### config.mk
export PLATFORM = ihp-sg13g2
export DESIGN_NAME = hint_scheduler
export DESIGN_NICKNAME = d
export VERILOG_FILES = /design/src/rtl/hint_sched_pkg.sv /design/src/rtl/hint_fifo.sv /design/src/rtl/hint_scheduler.sv
export SDC_FILE = /design/constraint.sdc
export NUM_CORES = 1
export LEC_CHECK = 0
export ABC_CLOCK_PERIOD_IN_PS = 1200
export BUFFER_PORTS_ARGS = -buffer_cell sg13g2_buf_2
export CORE_ASPECT_RATIO = 0.6
export CORE_MARGIN = 22
export CORE_UTILIZATION = 59
export DETAILED_ROUTE_END_ITERATION = 8
export PLACE_DENSITY = 0.94
export SETUP_SLACK_MARGIN = 0.2
export SYNTH_ARGS = -nofsm -noshare
export SYNTH_HDL_FRONTEND = slang
export SYNTH_SLANG_ARGS = --single-unit
### constraint.sdc
create_clock -name clk -period 1.2 [get_ports clk]
set_input_delay 0 -clock clk [delete_from_list [all_inputs] [get_ports clk]]
set_output_delay 0 -clock clk [all_outputs]
set_load 0.01 [all_outputs]
### src/rtl/hint_sched_pkg.sv
// Shared types for hint_scheduler: FSM encoding, hint record and the unused-slot value.
// Optional ordering checks are enabled by defining HINT_SCHED_CHECK_EN.
package hint_sched_pkg;

    localparam int unsigned HINT_AW = 32;
    localparam int unsigned HINT_DW = 32;

    typedef enum logic [1:0] {
        ST_IDLE    = 2'd0,
        ST_WAIT    = 2'd1,
        ST_PRESENT = 2'd2,
        ST_ERR     = 2'd3
    } state_e;

    typedef struct packed {
        logic               is_write;
        logic [HINT_AW-1:0] address;
        logic [HINT_DW-1:0] data;
    } hint_t;

    localparam int unsigned HINT_W = $bits(hint_t);

    // Unused slots look like writes so a read-matching decoder never hits them.
    localparam hint_t HINT_UNUSED = '{is_write: 1'b1, address: '0, data: '0};

    // A request for three hints is served as two.
    function automatic logic [1:0] clamp_need(input logic [1:0] need);
        return (need == 2'd3) ? 2'd2 : need;
    endfunction

endpackage

### src/rtl/hint_fifo.sv
// Circular hint buffer: single push, pop of 0-2 entries, head and head+1 read ports.
module hint_fifo #(
    parameter int unsigned DEPTH = 4,
    parameter int unsigned W     = 8
) (
    input  logic                     clk,
    input  logic                     rst_n,
    input  logic                     push,
    input  logic [W-1:0]             wdata,
    input  logic [1:0]               pop_cnt,
    output logic [W-1:0]             head_c,
    output logic [W-1:0]             head1_c,
    output logic [$clog2(DEPTH):0]   count,
    output logic [$clog2(DEPTH):0]   count_nxt_c
);

    localparam int unsigned PW = $clog2(DEPTH);
    localparam int unsigned CW = PW + 1;

    logic [W-1:0]  mem_q [DEPTH];
    logic [W-1:0]  mem_d [DEPTH];
    logic [PW-1:0] wr_ptr_q, wr_ptr_d;
    logic [PW-1:0] rd_ptr_q, rd_ptr_d;
    logic [CW-1:0] count_q, count_d;

    // Pointers wrap naturally because DEPTH is a power of two.
    always_comb begin
        mem_d    = mem_q;
        wr_ptr_d = wr_ptr_q + PW'(push);
        rd_ptr_d = rd_ptr_q + PW'(pop_cnt);
        count_d  = count_q + CW'(push) - CW'(pop_cnt);
        if (push) begin
            mem_d[wr_ptr_q] = wdata;
        end
    end

    always_ff @(posedge clk) begin
        mem_q <= mem_d;
    end

    always_ff @(posedge clk or negedge rst_n) begin
        if (!rst_n) begin
            wr_ptr_q <= '0;
            rd_ptr_q <= '0;
            count_q  <= '0;
        end else begin
            wr_ptr_q <= wr_ptr_d;
            rd_ptr_q <= rd_ptr_d;
            count_q  <= count_d;
        end
    end

    assign head_c      = mem_q[rd_ptr_q];
    assign head1_c     = mem_q[rd_ptr_q + PW'(1)];
    assign count       = count_q;
    assign count_nxt_c = count_d;

endmodule

### src/rtl/hint_scheduler.sv
// Hands each instruction step exactly the hints it needs, via request/present/retire.
// Define HINT_SCHED_CHECK_EN to add the sticky ordering/request error state.
module hint_scheduler
    import hint_sched_pkg::*;
#(
    parameter int unsigned DEPTH = 4,
    parameter int unsigned AW    = 32,
    parameter int unsigned DW    = 32
) (
    input  logic                   clk,
    input  logic                   rst_n,
    input  logic                   in_valid,
    output logic                   in_ready,
    input  logic                   in_is_write,
    input  logic [AW-1:0]          in_address,
    input  logic [DW-1:0]          in_data,
    input  logic                   step_valid,
    input  logic [1:0]             step_need,
    output logic                   step_ready,
    output logic                   hints_valid,
    output logic                   step_done,
    output logic                   hint1_is_write,
    output logic [AW-1:0]          hint1_address,
    output logic [DW-1:0]          hint1_data,
    output logic                   hint2_is_write,
    output logic [AW-1:0]          hint2_address,
    output logic [DW-1:0]          hint2_data,
    output logic [$clog2(DEPTH):0] fifo_count,
    output logic                   hint_err
);

    localparam int unsigned CW = $clog2(DEPTH) + 1;

    if (AW != HINT_AW || DW != HINT_DW) begin : g_bad_width
        $error("hint_scheduler: AW/DW must match the hint_sched_pkg record widths");
    end

    state_e        state_q, state_d;
    logic [1:0]    need_q, need_d;
    hint_t         hint1_q, hint1_d;
    hint_t         hint2_q, hint2_d;
    logic          hints_valid_q, hints_valid_d;
    logic          step_ready_q, step_ready_d;
    logic          in_ready_q, in_ready_d;
    logic          present_d;
    logic [1:0]    pop_cnt;
    logic          push;
    hint_t         wdata, head, head1, slot1, slot2;
    logic [CW-1:0] count, count_nxt;

`ifdef HINT_SCHED_CHECK_EN
    logic need3_q, need3_d;
    logic err_q, err_d;
    logic order_bad;
`endif

    assign push  = in_valid & in_ready_q;
    assign wdata = '{is_write: in_is_write, address: in_address, data: in_data};

    hint_fifo #(
        .DEPTH (DEPTH),
        .W     (HINT_W)
    ) u_fifo (
        .clk         (clk),
        .rst_n       (rst_n),
        .push        (push),
        .wdata       (wdata),
        .pop_cnt     (pop_cnt),
        .head_c      (head),
        .head1_c     (head1),
        .count       (count),
        .count_nxt_c (count_nxt)
    );

    // Slot candidates for the current request; unused slots are write/zero.
    always_comb begin
        slot1 = HINT_UNUSED;
        slot2 = HINT_UNUSED;
        if (need_q != 2'd0) begin
            slot1 = head;
        end
        if (need_q == 2'd2) begin
            slot2 = head1;
        end
    end

`ifdef HINT_SCHED_CHECK_EN
    assign order_bad = (need_q == 2'd2) && head.is_write && !head1.is_write;
`endif

    always_comb begin
        state_d   = state_q;
        need_d    = need_q;
        hint1_d   = hint1_q;
        hint2_d   = hint2_q;
        pop_cnt   = 2'd0;
        present_d = 1'b0;
`ifdef HINT_SCHED_CHECK_EN
        need3_d   = need3_q;
        err_d     = err_q;
`endif
        case (state_q)
            ST_IDLE: begin
                if (step_valid) begin
                    need_d  = clamp_need(step_need);
                    state_d = ST_WAIT;
`ifdef HINT_SCHED_CHECK_EN
                    need3_d = (step_need == 2'd3);
`endif
                end
            end
            ST_WAIT: begin
                if (count >= CW'(need_q)) begin
`ifdef HINT_SCHED_CHECK_EN
                    if (need3_q || order_bad) begin
                        state_d = ST_ERR;
                        err_d   = 1'b1;
                    end else begin
`else
                    begin
`endif
                        hint1_d   = slot1;
                        hint2_d   = slot2;
                        present_d = 1'b1;
                        state_d   = ST_PRESENT;
                    end
                end
            end
            ST_PRESENT: begin
                pop_cnt = need_q;
                state_d = ST_IDLE;
            end
            ST_ERR: begin
`ifndef HINT_SCHED_CHECK_EN
                state_d = ST_IDLE;
`endif
            end
            default: state_d = ST_IDLE;
        endcase
        hints_valid_d = present_d;
        step_ready_d  = (state_d == ST_IDLE);
        in_ready_d    = (count_nxt < CW'(DEPTH));
    end

    always_ff @(posedge clk or negedge rst_n) begin
        if (!rst_n) begin
            state_q       <= ST_IDLE;
            need_q        <= 2'd0;
            hint1_q       <= HINT_UNUSED;
            hint2_q       <= HINT_UNUSED;
            hints_valid_q <= 1'b0;
            step_ready_q  <= 1'b1;
            in_ready_q    <= 1'b1;
        end else begin
            state_q       <= state_d;
            need_q        <= need_d;
            hint1_q       <= hint1_d;
            hint2_q       <= hint2_d;
            hints_valid_q <= hints_valid_d;
            step_ready_q  <= step_ready_d;
            in_ready_q    <= in_ready_d;
        end
    end

`ifdef HINT_SCHED_CHECK_EN
    always_ff @(posedge clk or negedge rst_n) begin
        if (!rst_n) begin
            need3_q <= 1'b0;
            err_q   <= 1'b0;
        end else begin
            need3_q <= need3_d;
            err_q   <= err_d;
        end
    end
    assign hint_err = err_q;
`else
    assign hint_err = 1'b0;
`endif

    assign in_ready       = in_ready_q;
    assign step_ready     = step_ready_q;
    assign hints_valid    = hints_valid_q;
    assign step_done      = hints_valid_q;
    assign hint1_is_write = hint1_q.is_write;
    assign hint1_address  = hint1_q.address;
    assign hint1_data     = hint1_q.data;
    assign hint2_is_write = hint2_q.is_write;
    assign hint2_address  = hint2_q.address;
    assign hint2_data     = hint2_q.data;
    assign fifo_count     = count;

endmodule
Word level (Yosys, flattened, before mapping):

Index checks and enable logic that the tools add are counted.

* register bits after elaboration: 404
* bits in latches: 0
* memory bits (writable): 0
* ROM bits: 0
* input bits: 71
* output and inout port bits: 138
* memories kept: 0

* add/subtract/negate cells: 5
* $mul: 0
* divide/modulo/power cells: 0
* magnitude comparators: 6
* eq/ne operators: 5
* shifts and indexed selects: 0
* muxes and demuxes: 18
* bitwise gates (word level): 4
* reductions and logical operators: 7

Operator list (number)
* two-way mux 65 bit: 7
* binary-select mux 65 bit (select 2 bit): 2
* bitwise mux 260 bit: 1
* demux 65 bit (select 2 bit): 1
* greater-or-equal comparator 3 bit, second input constant: 3
* inverter 2 -> 3 bit: 3
* == test 2 bit, second input constant: 4
* two-way mux 2 bit: 4
* one-hot mux 2 bit (3 select lines): 1
* zero test 2 bit: 2
* AND reduction 2 bit: 2
* adder 3 x 1 -> 3 bit: 1
* greater-or-equal comparator 3 x 2 -> 1 bit: 1
* less-than comparator 3 x 1 -> 1 bit, second input constant: 1
* less-than comparator 3 bit, second input constant: 1
* subtractor 3 x 2 -> 3 bit: 1
* adder 2 x 1 -> 2 bit: 1
* adder 2 x 1 -> 2 bit, second input constant: 1
* adder 2 bit: 1
* == test 2 x 1 -> 1 bit, second input constant: 1
* two-way mux 1 bit: 2
* nonzero test 2 bit: 1
* OR reduction 2 bit: 1
* bitwise AND 1 bit: 1
* logical AND 1 bit: 1

Longest topological paths before layout:

Gate-level depths: netlist of run 1.

* depth after elaboration: 6
* mapped depth: 9
* mapped depth without buffers: 5

Modules after synthesis:

A second synthesis of run 1 with hierarchy kept.

* cell total of the unflattened synthesis: 1206
* area, all modules: 35308.2 µm²

By module, submodules not included
* hint_fifo: times used 1, cells each 748, area each 24156.9 µm², sequential area each 13080.0 µm²
* hint_scheduler: times used 1, cells each 458, area each 11151.3 µm², sequential area each 6662.5 µm²

Least setup slack after synthesis of run 1:

No wires, ideal clock.

* path kind: register to register
* start: reg need_q[0]
* end: reg hint2_q, in the netlist hint2_data[6]
* setup time: 127 ps
* arrival time: 1003 ps
* required time: 1073 ps
* slack: 69 ps
* stages on the path, launching flop included: 10
* buffers on the path: 4
* period minus slack after synthesis: 1131 ps
* cell sequence: dfrbpq_1 -> buf_16 -> nor2b_2 -> a21oi_2 -> o21ai_1 -> buf_8 -> buf_16 -> buf_16 -> nand2_2 -> o21ai_1

* longest elaborated chain between the ends: 2

RTL lines
* start: declaration: line hint_scheduler.sv:39 `logic [1:0] need_q, need_d;`
* start signal: assignment: line hint_scheduler.sv:156 `need_q <= need_d;`
* greater-or-equal comparator 3 x 2 -> 1 bit / == test 2 bit (equally long branches): line hint_scheduler.sv:113, hint_scheduler.sv:82
* AND reduction 2 bit (no line) / two-way mux 65 bit (equally long branches)
* end signal: assignment: line hint_scheduler.sv:158 `hint2_q <= hint2_d;`
* end: declaration: line hint_scheduler.sv:41 `hint_t hint2_q, hint2_d;`

Several ways; a longest one is shown, not always the timed one.
A chain may end at the register's enable or synchronous reset.

Worst setup path in the final report of run 1:

* start: reg in_ready_q, in the netlist in_ready
* end: reg u_fifo.count_q[2], in the netlist u_fifo.count[2]

* longest elaborated chain between the ends: 3

RTL lines
* start: declaration: line hint_scheduler.sv:44 `logic in_ready_q, in_ready_d;`
* start signal: assignment: line hint_scheduler.sv:161 `in_ready_q <= in_ready_d;`
* bitwise AND 1 bit: line hint_scheduler.sv:57 `assign push = in_valid & in_ready_q;`
* adder 3 x 1 -> 3 bit: line hint_fifo.sv:31 `count_d = count_q + CW'(push) - CW'(pop_cnt);`
* subtractor 3 x 2 -> 3 bit: line hint_fifo.sv:31
* net count_nxt[2]: line hint_scheduler.sv:49 `logic [CW-1:0] count, count_nxt;`
* end signal: assignment: line hint_fifo.sv:49 `count_q <= count_d;`
* end: declaration: line hint_fifo.sv:24 `logic [CW-1:0] count_q, count_d;`

The timed path passes the listed nets, and every way through them passes these cells.

==> impl_metrics.env, run 1 <==
export IMPL_cts_tree="built"
export IMPL_post_drt_wl_per_cell_um=41.77
export IMPL_syn_area_per_cell_um2=26.01
export IMPL_syn_inst=1362
export IMPL_p_per_area_mw_per_mm2=1423
export IMPL_final_cell_count_no_fill=2132
export IMPL_first_pass_iters=5
export IMPL_num_rows=50
export IMPL_critical_path_max_stage_delay_ps=210
export IMPL_synth_ff_type="dfrbpq_1"
export IMPL_drv_cap=0
export IMPL_hp_start="in_valid"
export IMPL_dr_wl_metal3_mm=33.83
export IMPL_core_mm2=0.05969
export IMPL_hold_violations=0
export IMPL_worst_skew_pair_late_latency_ps=290
export IMPL_timing_rr_end="u_fifo.count[2]"
export IMPL_ys_ff_latch=403
export IMPL_timing_hold_ws_ps=97.97
export IMPL_hold_path_endpoint="u_fifo.wr_ptr_q[0]"
export IMPL_synthTopCellsByArea="dfrbpq_1 56%, mux4_1 14%, mux2_1 13%, nand2_1 4.3%, o21ai_1 3.4%"
export IMPL_grt_pass1_vias=14590
export IMPL_clockBufferDepth=3
export IMPL_max_clock_freq_mhz=760.0
export IMPL_fp_dieH_um=233.8
export IMPL_status="finished, violations left"
export IMPL_grt_max_degree=9
export IMPL_slowest_stage="a221oi_1"
export IMPL_layout_drive_gt1_share=0.3082
export IMPL_nWellTaps=0
export IMPL_hpwl_mm=51.98
export IMPL_post_place_ws_ps=-127.4
export IMPL_reg2reg_from="in_ready"
export IMPL_setup_viol_count_final=87
export IMPL_path_max_fanout=4
export IMPL_crit_type="register to register"
export IMPL_wirelength_metal2_mm=49.33
export IMPL_initial_core_util=0.5934
export IMPL_io_buffers=207
export IMPL_grt_antenna_before_repair=0
export IMPL_cp_arrival_ps=1460
export IMPL_yosysTopAreaCell="dfrbpq_1"
export IMPL_initialDrtViolationCount=1165
export IMPL_violations="setup timing"
export IMPL_worstHoldPathType="input pin to register"
export IMPL_htreeDepth=3
export IMPL_crit_top_cell="o21ai_1"
export IMPL_drc=0
export IMPL_r2r_cells=7
export IMPL_diodes=0
export IMPL_syn_cell_area_mm2=0.03542
export IMPL_ys_top_cells_by_count="403 x dfrbpq_1, 261 x mux2_1, 211 x nand2_1"
export IMPL_whs_path_depth=4
export IMPL_grt_usage=0.1221
export IMPL_post_synth_top_count_cell="dfrbpq_1"
export IMPL_path_cells="nand2b_2, buf_8, o21ai_1, o21ai_1, a221oi_1, buf_2, xnor2_1"
export IMPL_layout_worst_path_cycle_share=1.096
export IMPL_drv_slew=0
export IMPL_io_pins=209
export IMPL_p_leak_nw=1281
export IMPL_areaGrowthSynthToFinish_pct=38.51
export IMPL_final_setup_skew_ps=7.691
export IMPL_cts_root_buf="buf_16"
export IMPL_place_area_mm2=0.03972
export IMPL_vias=14630
export IMPL_overflow=0
export IMPL_yosys_warnings=1
export IMPL_dieArea_mm2=0.08424
export IMPL_metal4_length_mm=5.841
export IMPL_rrSetupSlack_ps=-120
export IMPL_ant_nets=0
export IMPL_nNetsFinal=2199
export IMPL_tightest_slew_ps=245.9
export IMPL_endpoint_kind="register"
export IMPL_clock_sinks=403
export IMPL_yosysUniqueCellTypes=31
export IMPL_setup_ws_ps=-115.8
export IMPL_synth_top_area_frac=0.5574
export IMPL_slew_limit_headroom=0.9019
export IMPL_rsz0062_at_grt="yes"
export IMPL_ir_worst_vdd_mv=25.17
export IMPL_wirelength_mm=89.05
export IMPL_grt_pass1_wl_mm=120.0
export IMPL_cts_reportedPaths_clkPinSlew_ps=30
export IMPL_ys_seq_area_frac=0.5574
export IMPL_crit_start="in_ready"
export IMPL_die_w_um=360.3
export IMPL_cts_buffers=60
export IMPL_path_delay_family="compound AO/OA/AOI/OAI gates"
export IMPL_fin_area_mm2=0.04906
export IMPL_critPathRequiredTime_ps=1350
export IMPL_startpoint_type="register"
export IMPL_placedCellCount=1925
export IMPL_gp_congestion=0.5363
export IMPL_path_buf_inv=2
export IMPL_via_per_inst=6.862
export IMPL_drv_fanout=0
export IMPL_fin_crit_ps=1316
[per-layer routing]
layer,share of wire,global-route usage
Metal2,0.55,0.3283
Metal3,0.38,0.1717
Metal4,0.066,0.007154
Metal5,0.00055,0
[power by group]
part / internal, mW / switching, mW
Combinational: 16.6 / 10.7
Clock: 7.99 / 4.25
Sequential: 26.7 / 3.58
[area by class of cell]
| cell class | count | area, um2 |
|---|---|---|
| Sequential cell | 403 | 19760 |
| Multi-Input combinational cell | 834 | 13830 |
| Fill cell | 1614 | 10630 |
| Timing Repair Buffer | 560 | 10540 |
| Clock buffer | 66 | 2994 |
| Tie cell | 261 | 1894 |
| Inverter | 8 | 47.17 |
[layout by cell type (no fill, tap or decap), types with 2 or more instances in the layout]
master / instances
dfrbpq_1: 396
mux2_1: 261
tiehi: 260
buf_2: 254
buf_16: 183
nand2_1: 140
o21ai_1: 134
mux4_1: 130
nand2_2: 123
dlygate4sd3_1: 68
buf_1: 51
buf_8: 48
buf_4: 22
xnor2_1: 10
dfrbpq_2: 7
nor2_1: 6
inv_1: 6
nor2b_2: 5
a21oi_2: 4
nand2b_1: 3
nor3_2: 3
nor2_2: 3
inv_2: 2
and2_1: 2
[kinds of logic after synthesis]
group / synth area share
DFF: 0.5574
muxes: 0.2735
and+or+nand+nor: 0.06782
AOI/OAI and AO/OA: 0.03616
buffers and inverters: 0.06060
xor gates and xnor gates: 0.004098
other: 0.0004098
[flip-flops by register name (all words and copies together), names as in the netlist]
name,flops
step_ready,1
hints_valid,1
u_fifo.rd_ptr_q,2
u_fifo.mem_q,260
in_ready,1
hint2_address,32
hint1_address,32
need_q,2
hint2_data,32
state_q,1
hint2_is_write,1
u_fifo.wr_ptr_q,2
hint1_is_write,1
hint1_data,32
u_fifo.count,3
[worst max-delay path by stage]
stage | to | slack, ps | cells past startpoint
after floorplan | hint2_data[6] | 90 | 9
after global placement | hint1_data[12] | -30 | 8
after detailed placement | hint1_data[12] | -130 | 8
after CTS | hint1_data[12] | 70 | 9
after global routing | hint1_address[29] | -190 | 9
final | u_fifo.count[2] | -120 | 7
[stage by stage]
step | util | total power [mW] | setup TNS (ps)
after floorplan | - | 44.28 | 0
after global placement | 0.6654 | 48.33 | -64.55
after detailed placement | 0.6654 | 49.41 | -1896
after CTS | 0.7964 | 66.14 | 0
after global routing | 0.8219 | 71.94 | -12080
final | 0.8219 | 69.80 | -2610
[worst reg2reg max path: cells and delay by family, from the launching register on]
kind,cells,stage delay (ps)
flip-flops,1,200
buffers and inverters,2,270
XOR/XNOR,1,110
AO/OA/AOI/OAI,3,420
AND/OR/NAND/NOR,1,160
[repair_timing]
item	in CTS	in global routing
setup buffers	48	25
pin swaps	16	19
resized for setup	328	114
endpoints found under the hold margin	264	0
setup endpoints to repair	389	395
hold buffers	68	0
(Power assumes the default switching activity.)
==> run 2, diff against run 1 <==
Settings changed: PLACE_DENSITY 0.94 to 0.82.
==> impl_metrics.env, run 2 (synthesis gave the netlist of run 1 again) <==
export IMPL_final_cell_count_no_fill=2157
export IMPL_slowest_stage="dfrbpq_1"
export IMPL_grt_pass1_vias=13760
export IMPL_finalPower_mw=67.24
export IMPL_cts_tree="built"
export IMPL_grt_pass1_wl_mm=104.4
export IMPL_wirelength_mm=75.18
export IMPL_cp_arrival_ps=1400
export IMPL_path_max_fanout=8
export IMPL_initialDrtViolationCount=837
export IMPL_largest_register="u_fifo.mem_q"
export IMPL_startpoint_type="register"
export IMPL_hpwl_mm=50.01
export IMPL_max_clock_freq_mhz=788.9
export IMPL_vias=13550
export IMPL_hold_violations=0
export IMPL_post_drt_wl_per_cell_um=34.85
export IMPL_nFillCells=1800
export IMPL_path_delay_family="buffers and inverters"
export IMPL_worst_skew_pair_late_latency_ps=290
export IMPL_grt_antenna_before_repair=0
export IMPL_via_per_inst=6.280
export IMPL_metal4_length_mm=2.133
export IMPL_nWellTaps=0
export IMPL_ant_nets=0
export IMPL_dieArea_mm2=0.08424
export IMPL_initial_core_util=0.5934
export IMPL_grt_usage=0.1037
export IMPL_fin_crit_ps=1268
export IMPL_largest_register_ffs=260
export IMPL_path_cells="nor2b_1, a21oi_2, o21ai_1, buf_8, buf_16, buf_16, nand2_2, o21ai_1"
export IMPL_critPathRequiredTime_ps=1330
export IMPL_nNetsFinal=2224
export IMPL_drv_cap=0
export IMPL_clock_sinks=403
export IMPL_io_pins=209
export IMPL_drc=0
export IMPL_htreeDepth=3
export IMPL_overflow=0
export IMPL_layout_common_cells="398 x dfrbpq_1, 261 x mux2_1, 260 x tiehi, 246 x buf_2, 151 x nand2_1"
export IMPL_grt_max_degree=9
export IMPL_diodes=0
export IMPL_setup_ws_ps=-67.65
export IMPL_slew_limit_headroom=0.8989
export IMPL_drv_slew=0
export IMPL_num_rows=50
export IMPL_ir_worst_vdd_mv=37.47
export IMPL_setup_viol_count_final=46
export IMPL_regArea_mm2=0.01975
export IMPL_gp_congestion=0.5367
export IMPL_core_mm2=0.05969
export IMPL_multiInputGateArea_mm2=0.01377
export IMPL_status="finished, violations left"
export IMPL_fp_dieH_um=233.8
export IMPL_first_pass_iters=4
export IMPL_layout_drive_gt1_share=0.2851
export IMPL_wirelength_metal2_mm=41.75
export IMPL_p_leak_nw=1284
export IMPL_tightest_slew_ps=253.6
export IMPL_violations="setup timing"
export IMPL_placedCellCount=1933
export IMPL_clockBufferDepth=3
export IMPL_crit_type="register to register"
export IMPL_final_setup_skew_ps=5.811
export IMPL_worstHoldPathType="input pin to async pin"
export IMPL_cts_buffers=60
export IMPL_dr_wl_metal3_mm=31.29
export IMPL_critical_path_max_stage_delay_ps=200
export IMPL_layout_worst_path_cycle_share=1.056
export IMPL_endpoint_kind="register"
export IMPL_rsz0062_at_grt="yes"
export IMPL_drv_fanout=0
export IMPL_p_per_area_mw_per_mm2=1397
export IMPL_path_buf_inv=3
export IMPL_die_w_um=360.3
export IMPL_io_buffers=207
export IMPL_cts_reportedPaths_clkPinSlew_ps=30
export IMPL_areaGrowthSynthToFinish_pct=35.92
export IMPL_layout_commonest_cell="dfrbpq_1"
export IMPL_cts_root_buf="buf_16"
-- run 2: cell count changes in the layout (fill, tap and decap cells not counted), moves of 8 or more --
| cell | previous run | this run |
|---|---|---|
| buf_16 | 183 | 144 |
| nand2_1 | 140 | 151 |
| buf_8 | 48 | 80 |
| nand2_2 | 123 | 112 |
| buf_4 | 22 | 13 |
| buf_1 | 51 | 100 |
| buf_2 | 254 | 246 |
-- run 2: power by group --
part	total [mW]	switching, mW	internal (mW)
clock	12.1	4.08	7.99
combinational	25.2	9.63	15.6
sequential	29.9	3.22	26.7
-- run 2: final cells by class --
| type | instances | share of cell area |
|---|---|---|
| flip-flops and latches | 403 | 0.4103 |
| multi-input cells | 834 | 0.2859 |
| repair buffers | 585 | 0.2011 |
| clock buffers | 66 | 0.06218 |
| tie cells | 261 | 0.03934 |
| inverters | 8 | 0.001206 |
-- run 2: final timing paths --
| kind | startpoint | endpoint | slack (ps) | cells past startpoint |
|---|---|---|---|---|
| max | need_q[1] | hint1_data[30] | -70 | 8 |
| max in group asynchronous | rst_n | hint1_address[5] | 670 | 3 |
| max reg2reg | need_q[1] | hint1_data[30] | -70 | 8 |
| min in group clk | in_valid | u_fifo.wr_ptr_q[0] | 90 | 4 |
| min | rst_n | hint1_address[1] | 60 | 1 |
| min reg2reg | hint2_data[11] | hint2_data[11] | 280 | 2 |
-- run 2: worst register-to-register path: stages, from the launching register on --
cell      delay [ps]
dfrbpq_1         200
nor2b_1          140
a21oi_2           50
o21ai_1          180
buf_8            200
buf_16           130
buf_16            80
nand2_2           50
o21ai_1           80
-- run 2: timing repair --
| action | 4_1_cts | 5_1_grt |
|---|---|---|
| gates resized for setup | 86 | 261 |
| setup buffers | 19 | 71 |
| endpoints found under the setup margin | 363 | 376 |
| pin swaps | 4 | 15 |
| hold buffers | 68 | 0 |
| endpoints found under the hold margin | 264 | 0 |
-- run 2: stage by stage --
step | setup slack, ps | TNS, ps | hold slack, ps | utilization | instance area [um2]
detailed placement | -123.9 | -2009 | 202.1 | 0.6696 | 39970
floorplan | 86.94 | 0 | 95.57 | - | 37390
global route | -171.3 | -11100 | 32.16 | 0.8065 | 48150
CTS | 31.85 | 0 | 24.65 | 0.7501 | 44770
finish | -67.65 | -801.5 | 63.30 | 0.8065 | 48150
global placement | -6.123 | -11.88 | 195.2 | 0.6695 | 39970
-- run 2: per-layer routing --
metal / GRT usage / part of all wire / vias to the layer above
Metal2: 0.2616 / 0.56 / 6538
Metal5: 0 / 0 / -
Metal3: 0.1638 / 0.42 / 296
Metal1: - / - / 6712
Metal4: 0.0001522 / 0.028 / 0
==> run 3, diff against run 2 <==
Settings changed: CORE_UTILIZATION 59 to 55, PLACE_DENSITY 0.82 to 0.78.
==> impl_metrics.env, run 3 (synthesis gave the netlist of run 1 again) <==
export IMPL_layout_drive_gt1_share=0.2639
export IMPL_slowest_stage="dfrbpq_2"
export IMPL_num_rows=51
export IMPL_placedCellCount=1944
export IMPL_path_max_fanout=8
export IMPL_path_delay_family="buffers and inverters"
export IMPL_fin_crit_ps=1199
export IMPL_first_pass_iters=4
export IMPL_tightest_slew_ps=227.0
export IMPL_drv_cap=0
export IMPL_layout_commonest_cell="dfrbpq_1"
export IMPL_largest_register="u_fifo.mem_q"
export IMPL_path_cells="nor2b_2, a21oi_2, o21ai_1, buf_8, buf_16, buf_16, buf_16, nand2_2, o21ai_1"
export IMPL_rsz0062_at_grt="yes"
export IMPL_ant_nets=0
export IMPL_final_cell_count_no_fill=2141
export IMPL_crit_type="register to register"
export IMPL_slew_limit_headroom=0.9095
export IMPL_cts_reportedPaths_clkPinSlew_ps=30
export IMPL_cp_arrival_ps=1340
export IMPL_endpoint="hint2_data[27]"
export IMPL_rrSetupSlack_ps=1
export IMPL_layout_worst_path_cycle_share=0.9992
export IMPL_endpoint_kind="register"
export IMPL_path_depth=9
export IMPL_cts_buffers=60
export IMPL_io_pins=209
export IMPL_clock_sinks=403
export IMPL_largest_register_ffs=260
export IMPL_crit_top_cell="buf_16"
export IMPL_nWellTaps=0
export IMPL_finalPower_mw=64.58
export IMPL_io_buffers=207
export IMPL_path_buf_inv=4
export IMPL_critical_path_max_stage_delay_ps=180
export IMPL_hpwl_mm=49.67
export IMPL_overflow=0
export IMPL_grt_pass1_wl_mm=102.0
export IMPL_grt_pass1_vias=13690
export IMPL_post_drt_wl_per_cell_um=32.04
export IMPL_wirelength_mm=68.61
export IMPL_fin_area_mm2=0.04680
export IMPL_crit_start="need_q[0]"
export IMPL_via_per_inst=5.975
export IMPL_vias=12790
export IMPL_nNetsFinal=2208
export IMPL_core_mm2=0.06311
export IMPL_hold_violations=0
export IMPL_diodes=0
export IMPL_p_per_area_mw_per_mm2=1380
export IMPL_drv_slew=0
export IMPL_areaGrowthSynthToFinish_pct=32.11
export IMPL_grt_usage=0.09576
export IMPL_post_place_ws_ps=-181.3
export IMPL_initial_core_util=0.5613
export IMPL_p_leak_nw=1508
export IMPL_fp_dieH_um=240.6
export IMPL_r2r_cells=9
export IMPL_place_area_mm2=0.03982
export IMPL_grt_max_degree=9
export IMPL_setup_ws_ps=1.010
export IMPL_status="completed"
export IMPL_worstHoldPathType="input pin to register"
export IMPL_drc=0
export IMPL_grt_antenna_before_repair=0
export IMPL_worst_skew_pair_late_latency_ps=280
export IMPL_setup_tns_final_ps=0
export IMPL_final_setup_skew_ps=9.029
export IMPL_cts_tree="built"
export IMPL_reg2reg_from="need_q[0]"
export IMPL_clockBufferDepth=3
export IMPL_max_clock_freq_mhz=834.0
export IMPL_setup_viol_count_final=0
export IMPL_htreeDepth=3
export IMPL_dieArea_mm2=0.08940
export IMPL_initialDrtViolationCount=582
export IMPL_layout_common_cells="397 x dfrbpq_1, 268 x buf_2, 261 x mux2_1, 260 x tiehi, 196 x nand2_1"
export IMPL_critPathRequiredTime_ps=1340
export IMPL_startpoint_type="register"
export IMPL_cts_root_buf="buf_16"
export IMPL_die_w_um=371.6
export IMPL_timing_rr_end="hint2_data[27]"
export IMPL_gp_congestion=0.4937
export IMPL_ir_worst_vdd_mv=36.28
export IMPL_drv_fanout=0
-- run 3: worst min path at each step --
stage,from,to,slack [ps],cells after the start
finish,in_valid,u_fifo.wr_ptr_q[0],120,5
global route,in_valid,u_fifo.wr_ptr_q[0],90,5
CTS,in_valid,u_fifo.wr_ptr_q[0],50,4
detailed placement,in_address[14],u_fifo.mem_q[241],220,2
global placement,in_address[20],u_fifo.mem_q[52],210,2
floorplan,rst_n,hint1_address[0],100,0
-- run 3: area by class of cell --
class | count | area, um2
clock buffer | 66 | 2994
fill | 2340 | 16310
inverter | 8 | 56.25
multi-input combinational | 834 | 13590
sequential | 403 | 19750
tie | 261 | 1894
timing repair buffer | 569 | 8508
-- run 3: metal layers --
layer,wire length [um],global-route usage,up-vias
Metal5,0,0,-
Metal4,1137,0.001094,0
Metal3,28180,0.1499,170
Metal2,39290,0.2417,5944
Metal1,-,-,6678
-- run 3: through the flow --
stage            util  hold WS [ps]
2_1_floorplan       -         95.57
3_3_place_gp   0.6308         214.7
3_5_place_dp   0.6309         217.7
4_1_cts        0.7187         51.55
5_1_grt        0.7415         94.25
6_report       0.7415         121.1
-- run 3: worst register-to-register path, delay by kind of cell (launching register included) --
kind	cells	stage delay (ps)
buffers and inverters	4	440
AO/OA/AOI/OAI	3	280
AND/OR/NAND/NOR	2	170
flip-flops	1	180
-- run 3: repair_timing --
| item | in CTS | in global routing |
|---|---|---|
| hold buffers | 69 | 0 |
| pin swaps | 16 | 10 |
| resized for setup | 148 | 105 |
| setup buffers | 30 | 32 |
| setup endpoints to repair | 369 | 377 |
| hold endpoints to repair | 265 | 0 |
-- run 3: report_power, final --
part	internal [mW]	total [mW]	switching [mW]
sequential	26.7	29.7	2.96
clock	7.98	12.0	4.00
combinational	14.2	22.9	8.76
